$ cat src/rtl/vga_timing_gen.sv
// VGA raster timing: pixel-rate divider, x/y raster counters, and sync/blank
// outputs delayed in pixel ticks to stay aligned with the pipelined RGB path.
module vga_timing_gen #(
  parameter int HRES       = 640,
  parameter int H_FP       = 16,
  parameter int H_SYNC     = 96,
  parameter int H_BP       = 48,
  parameter int VRES       = 480,
  parameter int V_FP       = 10,
  parameter int V_SYNC     = 2,
  parameter int V_BP       = 33,
  parameter int CLK_DIV    = 2,
  parameter int SYNC_DELAY = 2,
  parameter int SYNC_POL   = 0
) (
  input  logic       clk,
  input  logic       rst,
  output logic [9:0] x,
  output logic [9:0] y,
  output logic       pix_tick,
  output logic       active,
  output logic       hsync,
  output logic       vsync,
  output logic       blank_n,
  output logic       sync_n,
  output logic       vga_clk,
  output logic       frame_start,
  output logic       line_start
);

  localparam int H_TOTAL = HRES + H_FP + H_SYNC + H_BP;
  localparam int V_TOTAL = VRES + V_FP + V_SYNC + V_BP;
  localparam int DIV_W   = $clog2(CLK_DIV);

  localparam logic [DIV_W-1:0] DIV_LAST = DIV_W'(CLK_DIV - 1);
  localparam logic [DIV_W-1:0] DIV_HALF = DIV_W'(CLK_DIV / 2);

  localparam logic [9:0] X_LAST   = 10'(H_TOTAL - 1);
  localparam logic [9:0] X_VIS    = 10'(HRES);
  localparam logic [9:0] HS_BEGIN = 10'(HRES + H_FP);
  localparam logic [9:0] HS_END   = 10'(HRES + H_FP + H_SYNC);
  localparam logic [9:0] Y_LAST   = 10'(V_TOTAL - 1);
  localparam logic [9:0] Y_VIS    = 10'(VRES);
  localparam logic [9:0] VS_BEGIN = 10'(VRES + V_FP);
  localparam logic [9:0] VS_END   = 10'(VRES + V_FP + V_SYNC);
  localparam logic       POL      = (SYNC_POL != 0);

  logic [DIV_W-1:0] div_cnt;
  logic             x_wrap;
  logic             y_wrap;
  logic             hs_raw;
  logic             vs_raw;
  logic             d_hs;
  logic             d_vs;
  logic             d_act;

  // NOTE: sequential state uses non-blocking assignments so every register
  // samples the pre-edge values of the others, independent of block order.
  always_ff @(posedge clk or posedge rst) begin
    if (rst) begin
      div_cnt <= '0;
    end else if (div_cnt == DIV_LAST) begin
      div_cnt <= '0;
    end else begin
      div_cnt <= div_cnt + DIV_W'(1);
    end
  end

  assign pix_tick = (div_cnt == DIV_LAST);
  assign vga_clk  = (div_cnt >= DIV_HALF);

  assign x_wrap = (x == X_LAST);
  assign y_wrap = (y == Y_LAST);

  always_ff @(posedge clk or posedge rst) begin
    if (rst) begin
      x <= '0;
      y <= '0;
    end else if (pix_tick) begin
      if (x_wrap) begin
        x <= '0;
        y <= y_wrap ? '0 : y + 10'd1;
      end else begin
        x <= x + 10'd1;
      end
    end
  end

  assign active = (x < X_VIS) && (y < Y_VIS);
  assign hs_raw = (x >= HS_BEGIN) && (x < HS_END);
  assign vs_raw = (y >= VS_BEGIN) && (y < VS_END);

  assign line_start  = pix_tick && x_wrap;
  assign frame_start = line_start && y_wrap;

  generate
    if (SYNC_DELAY == 0) begin : g_bypass
      assign d_hs  = hs_raw;
      assign d_vs  = vs_raw;
      // x/y are already 0 in reset, so only blanking needs forcing here.
      assign d_act = active & ~rst;
    end else begin : g_delay
      logic [SYNC_DELAY-1:0] hs_pipe;
      logic [SYNC_DELAY-1:0] vs_pipe;
      logic [SYNC_DELAY-1:0] act_pipe;

      // NOTE: this shift register is a few flops, not a RAM, so it is reset
      // like any other state; that keeps sync/blank clean out of reset.
      always_ff @(posedge clk or posedge rst) begin
        if (rst) begin
          hs_pipe  <= '0;
          vs_pipe  <= '0;
          act_pipe <= '0;
        end else if (pix_tick) begin
          hs_pipe[0]  <= hs_raw;
          vs_pipe[0]  <= vs_raw;
          act_pipe[0] <= active;
          for (int i = 1; i < SYNC_DELAY; i++) begin
            hs_pipe[i]  <= hs_pipe[i-1];
            vs_pipe[i]  <= vs_pipe[i-1];
            act_pipe[i] <= act_pipe[i-1];
          end
        end
      end

      assign d_hs  = hs_pipe[SYNC_DELAY-1];
      assign d_vs  = vs_pipe[SYNC_DELAY-1];
      assign d_act = act_pipe[SYNC_DELAY-1];
    end
  endgenerate

  // Sync level equals POL inside the window, its complement outside.
  assign hsync   = (d_hs == POL);
  assign vsync   = (d_vs == POL);
  assign blank_n = d_act;
  assign sync_n  = 1'b0;

endmodule

$ cat config.mk
export PLATFORM = asap7
export DESIGN_NAME = vga_timing_gen
export DESIGN_NICKNAME = d
export VERILOG_FILES = /design/src/rtl/vga_timing_gen.sv
export SDC_FILE = /design/constraint.sdc
export NUM_CORES = 1
export LEC_CHECK = 0
export BUFFER_PORTS_ARGS = -buffer_cell BUFx2_ASAP7_75t_R
export CORE_ASPECT_RATIO = 1.2
export CORE_MARGIN = 2
export CORE_UTILIZATION = 50
export CORNER = BC
export DETAILED_ROUTE_END_ITERATION = 8
export PLACE_DENSITY = 0.7
export SKIP_CTS_REPAIR_TIMING = 1
export SYNTH_ARGS = -nofsm -noshare
export SYNTH_HDL_FRONTEND = slang
export SYNTH_SLANG_ARGS = --single-unit
export TNS_END_PERCENT = 20
$ cat constraint.sdc
# times in ps, capacitances in fF
create_clock -name clk -period 230 [get_ports clk]
set_input_delay 11.5 -clock clk [delete_from_list [all_inputs] [get_ports clk]]
set_output_delay 11.5 -clock clk [all_outputs]
set_load 5 [all_outputs]
==> results of run 1 <==
-- final timing paths --
check / startpoint / endpoint / slack [ps]
max in group asynchronous: rst / x[6] / 188
worst max-delay path: x[3] / y[7] / 8
worst min-delay path: rst / g_delay.vs_pipe[1] / 7
worst max register to register: x[3] / y[7] / 8
worst min register to register: g_delay.vs_pipe[0] / g_delay.vs_pipe[1] / 42
min in group clk: g_delay.vs_pipe[0] / g_delay.vs_pipe[1] / 42
-- worst register-to-register path: cells and delay by family (launching register included) --
| kind | cells | stage delay, ps |
|---|---|---|
| buffers and inverters | 1 | 25 |
| and+or+nand+nor | 3 | 126 |
| xor gates and xnor gates | 1 | 10 |
| DFF | 1 | 48 |
-- through the flow --
stage                     worst slack (ps)  setup TNS, ps
after floorplan                       12.7              0
final                                 7.53              0
after global placement                21.3              0
after CTS                            -27.7          -27.7
after global routing                  1.97              0
after detailed placement              17.3              0
-- cell type report --
| type | instances | share of cell area, % |
|---|---|---|
| Clock buffer | 3 | 0.843 |
| Timing Repair Buffer | 41 | 12.3 |
| Sequential cell | 27 | 39.5 |
| Inverter | 26 | 4.44 |
| Tie cell | 28 | 4.72 |
| Multi-Input combinational cell | 76 | 32.3 |
| Tap cell | 50 | 5.62 |
| Clock inverter | 1 | 0.337 |
-- power by group through the flow --
stage	Sequential (mW)	Clock, mW	Combinational [mW]
after global routing	0.106	0.0830	0.00941
after floorplan	0.109	0	0.00795
after CTS	0.106	0.0782	0.00853
after global placement	0.109	0	0.00851
after detailed placement	0.109	0	0.00853
final	0.106	0.0765	0.00878
-- state kept, by name, indices dropped and copies added (netlist names) --
name              count
g_delay.act_pipe      2
pix_tick              1
x                    10
g_delay.hs_pipe       2
y                    10
g_delay.vs_pipe       2
-- synthesized netlist by cell type, types with 3 or more instances --
cell type,n
DFFASRHQNx1,27
NOR2x1,3
OR3x1,9
OR4x1,7
AND3x1,5
AO21x1,3
XNOR2x1,3
OR5x1,6
BUFx2,4
NAND2x1,3
AND2x2,6
INVx1,26
OR2x2,4
XNOR2x2,8
OAI21x1,9
-- cell families after synthesis --
group / after synthesis / synth area share [%]
AO/OA/AOI/OAI: 17 / 9.08
XOR/XNOR: 12 / 9.57
buffers and inverters: 34 / 9.08
flip-flops: 27 / 49.8
other: 2 / 0.426
AND/OR/NAND/NOR: 47 / 22.1
-- layer usage --
layer	up-vias	track usage [%]
M5	0	1.01
M4	14	2.02
M1	545	-
M2	788	8.68
M7	-	0
M6	0	0
M3	81	9.16
==> flow_summary_export.csv, run 1 <==
group,metric,value,unit
clock_tree,clk_latency,39,ps
sta,drv_slew,0,
sta,hold_violations,0,
cells_and_area,final_area,25.9,um2
setup_path,critPathBufInv,1,
drt,highest_layer,"M5",
setup_path,cp.required,255,ps
sta,fin_worst_hold_slack,7.50,ps
drt,wl_m2,144,um
synthesis,synth_cell_types,27,
die,dieArea,109,um2
grt,grt_util_all_layers,4.32,%
cells_and_area,drive_gt1_share,34.2,%
sta,worst_slew_pin_slew,174,ps
hold_path,worstHoldPathType,"input pin to async pin",
cells_and_area,n_fill_cell,196,
place,hpwlAfterDp,313,um
sta,relSlewSlack,45.7,%
place,portBuffers,29,
grt,grt_overflow,0,
cells_and_area,final_common_cell,"BUFx2",
synthesis,synth_ff_type,"DFFASRHQNx1",
grt,grt_pass1_vias,1368,
clock_tree,cts_tree,"done",
cells_and_area,fin_nets,205,
cells_and_area,multi_input_area,8.38,um2
drt,routed-via-count,1428,
power_and_ir_drop,p_int,0.127,mW
synthesis,synth_top_area_share,49.8,%
drt,firstDrtPassIters,3,
synthesis,synthArstFlopShare,100,%
drt,post_drt_wl_per_cell,1.53,um
drt,m4WireLength,36,um
power_and_ir_drop,powerDensity,7360,nW/um2
sta,fin_skew,4.79,ps
clock_tree,cts-root-buf,"BUFx2",
grt,grt_max_degree,28,
sta,period_minus_slack,222,ps
setup_path,cp_data_arrival_time,247,ps
setup_path,crit_fanout,8,
clock_tree,clk_pin_slew,34,ps
drt,ant_nets,0,
power_and_ir_drop,vdd_drop_max,4.58,mV
synthesis,postSynthAreaPerCell,0.148,um2
die,rows,25,
drt,drc,0,
sta,rsz0062_at_grt,"no",
setup_path,start_kind,"flip-flop",
power_and_ir_drop,leakage,14.0,nW
grt,grt_first_pass_wirelength,625,um
die,die_x,9.85,um
place,dpl-instance-area,25.3,um2
die,design.core.area,39.0,um2
flow_run,cap_violations,0,
setup_path,critPathMaxStageDelay,51,ps
synthesis,synth_area_leaders,"DFFASRHQNx1 50%, XNOR2x2 6.2%, INVx1 5.5%, OAI21x1 5.1%, OR3x1 3.8%",
cells_and_area,n_antenna_cell,0,
synthesis,yosysWarnings,1,
drt,vias_per_cell,5.67,
drt,wl_m3,197,um
die,start_util,52.7,%
power_and_ir_drop,comb_power_share,4.6,%
clock_tree,clock_sinks,27,
clock_tree,cts_made_buffers,3,
synthesis,netlist_area,20.6,um2
status,status,"finished clean",
setup_path,crit_slowest_cell,"OR5x2",
die,die_y,11.0,um
setup_path,critical-path-top-delay-family,"simple AND/OR/NAND/NOR gates",
cells_and_area,synthToLayoutAreaGrowth,26.2,%
cells_and_area,fin_cells,252,
sta,finalSetupViolations,0,
clock_tree,ctsLongestPathBuffers,2,
place,gp_congestion,0.522,
power_and_ir_drop,swShare,33.4,%
place,placed_cells,245,
power_and_ir_drop,finalPower,0.191,mW
power_and_ir_drop,clock_power_share,40.1,%
drt,wirelength,386,um
sta,fmax,4500,MHz
setup_path,path_common_cell,"OR5x1",
synthesis,ys_seq_area_share,49.8,%
cells_and_area,mostFrequentLayoutCells,"31 x BUFx2, 27 x DFFASRHQNx1, 27 x TIEHIx1",
setup_path,critPathKind,"flip-flop to flip-flop",
sta,finalCritPeriodShare,96.7,%
setup_path,crit_path_end_kind,"flip-flop",
synthesis,syn_inst,139,
die,io_pins,31,
setup_path,cp_cell_sequence,"OR5x1 > OR5x2 > BUFx3 > OR5x1 > XNOR2x1",
cells_and_area,final_core_util,66.5,%
setup_path,r2r.worst_path.cells,5,
power_and_ir_drop,p_switching,0.0637,mW
clock_tree,cts_htree_levels,1,
power_and_ir_drop,seqPwrFrac,55.3,%
setup_path,crit_cells,5,
drt,drt-initial-drc-count,33,
cells_and_area,final-seq-area,10.2,um2
synthesis,ys_ff_latch,27,
synthesis,synth_top_area_cell,"DFFASRHQNx1",
Note: power is estimated with default switching activity, not from simulation.
==> run 2, diff against run 1 <==
--- a/config.mk
+++ b/config.mk
@@ -12,7 +12,9 @@
 export CORNER = BC
 export DETAILED_ROUTE_END_ITERATION = 8
 export PLACE_DENSITY = 0.7
+export REMOVE_ABC_BUFFERS = 1
 export SKIP_CTS_REPAIR_TIMING = 1
+export SLEW_MARGIN = 20
 export SYNTH_ARGS = -nofsm -noshare
 export SYNTH_HDL_FRONTEND = slang
 export SYNTH_SLANG_ARGS = --single-unit
==> flow_summary_export.csv, run 2 (synthesis results as in run 1) <==
group,metric,value,unit
setup_path,crit_slowest_cell,"OR5x2",
sta,timing.final.ws_setup,10.6,ps
drt,wl_m3,219,um
die,dieArea,109,um2
cells_and_area,top_regs,"x: 10 flops, y: 10 flops",
sta,worst_slew_pin_slew,160,ps
power_and_ir_drop,powerDensity,8220,nW/um2
cells_and_area,n_antenna_cell,0,
clock_tree,cts_tree,"done",
power_and_ir_drop,p_int,0.153,mW
sta,fin_skew,4.00,ps
setup_path,crit_fanout,8,
drt,drc,0,
setup_path,critPathMaxStageDelay,51,ps
setup_path,start_kind,"flip-flop",
clock_tree,ctsLongestPathBuffers,2,
place,gp_congestion,0.509,
grt,grt_max_degree,28,
setup_path,crit_path_end_kind,"output pin",
grt,grt_first_pass_wirelength,645,um
drt,wirelength,401,um
drt,ant_nets,0,
drt,drt-initial-drc-count,39,
setup_path,cp_cell_sequence,"OR5x1 > OR5x2 > INVx2 > BUFx3",
drt,wl_m2,139,um
clock_tree,clk_pin_slew,34,ps
status,status,"finished clean",
cells_and_area,final_core_util,66.9,%
cells_and_area,synthToLayoutAreaGrowth,26.9,%
power_and_ir_drop,leakage,14.1,nW
sta,finalSetupViolations,0,
place,pre_cts_ws,21.5,ps
sta,fin_worst_hold_slack,8.98,ps
setup_path,cp.required,219,ps
power_and_ir_drop,seqPwrFrac,49.2,%
die,die_y,11.0,um
cells_and_area,final_area,26.1,um2
clock_tree,clk_latency,38,ps
hold_path,worstHoldPathType,"input pin to async pin",
place,portBuffers,29,
drt,firstDrtPassIters,2,
place,placed_cells,245,
sta,timing.setup.tns,0,ps
sta,period_minus_slack,219,ps
cells_and_area,fin_cells,252,
sta,relSlewSlack,49.9,%
power_and_ir_drop,clock_power_share,46.8,%
clock_tree,cts_htree_levels,1,
clock_tree,cts_made_buffers,3,
clock_tree,clock_sinks,27,
grt,grt_pass1_vias,1338,
grt,grt_util_all_layers,4.48,%
drt,routed-via-count,1467,
sta,rsz0062_at_grt,"no",
die,design.core.area,39.0,um2
die,start_util,52.7,%
drt,post_drt_wl_per_cell,1.59,um
power_and_ir_drop,comb_power_share,4.0,%
drt,vias_per_cell,5.82,
power_and_ir_drop,swShare,28.5,%
clock_tree,cts-root-buf,"BUFx2",
grt,grt_overflow,0,
cells_and_area,fin_nets,205,
cells_and_area,final_common_cell,"BUFx2",
setup_path,critPathKind,"flip-flop to output pin",
power_and_ir_drop,finalPower,0.215,mW
die,die_x,9.85,um
drt,m4WireLength,31,um
power_and_ir_drop,vdd_drop_max,4.74,mV
sta,fmax,4560,MHz
place,hpwlAfterDp,324,um
sta,drv_slew,0,
sta,finalCritPeriodShare,95.4,%
flow_run,cap_violations,0,
power_and_ir_drop,p_switching,0.0611,mW
die,io_pins,31,
sta,hold_violations,0,
cells_and_area,drive_gt1_share,34.2,%
die,rows,25,
cells_and_area,mostFrequentLayoutCells,"31 x BUFx2, 27 x DFFASRHQNx1, 27 x TIEHIx1",
setup_path,cp_data_arrival_time,208,ps
place,dpl-instance-area,25.3,um2
-- run 2: power by group through the flow --
stage	registers (mW)	logic, mW	clock network (mW)
final	0.105	0.00865	0.100
after global routing	0.106	0.00938	0.108
after CTS	0.106	0.00852	0.102
after detailed placement	0.109	0.00852	0
after global placement	0.109	0.00851	0
after floorplan	0.109	0.00756	0
-- run 2: cell type report --
class	count	area (um2)
Clock buffer	4	0.452
Fill cell	227	12.9
Inverter	26	1.15
Multi-Input combinational cell	76	8.38
Sequential cell	27	10.2
Tap cell	50	1.46
Tie cell	28	1.22
Timing Repair Buffer	41	3.18
-- run 2: final timing paths --
path | from | to | slack [ps] | cells past startpoint
worst max register to register | x[1] | y[7] | 11 | 5
max in group asynchronous | rst | x[8] | 194 | 2
worst max-delay path | x[1] | line_start | 11 | 4
worst min register to register | g_delay.vs_pipe[0] | g_delay.vs_pipe[0] | 42 | 1
min in group clk | g_delay.vs_pipe[0] | g_delay.vs_pipe[0] | 42 | 1
worst min-delay path | rst | g_delay.vs_pipe[0] | 9 | 2
-- run 2: critical path: cells and delay by family, from the launching register on --
family | cells | cell delay [ps]
AND/OR/NAND/NOR | 2 | 88
buffers and inverters | 2 | 29
flip-flops | 1 | 50
-- run 2: per-layer routing --
layer,global-route usage (%),vias to the layer above,share of wire [%]
M2,8.43,831,35
M5,1.20,0,2.5
M6,0,0,0
M4,1.80,19,7.7
M7,0,-,0
M3,10.1,71,55
M1,-,546,-
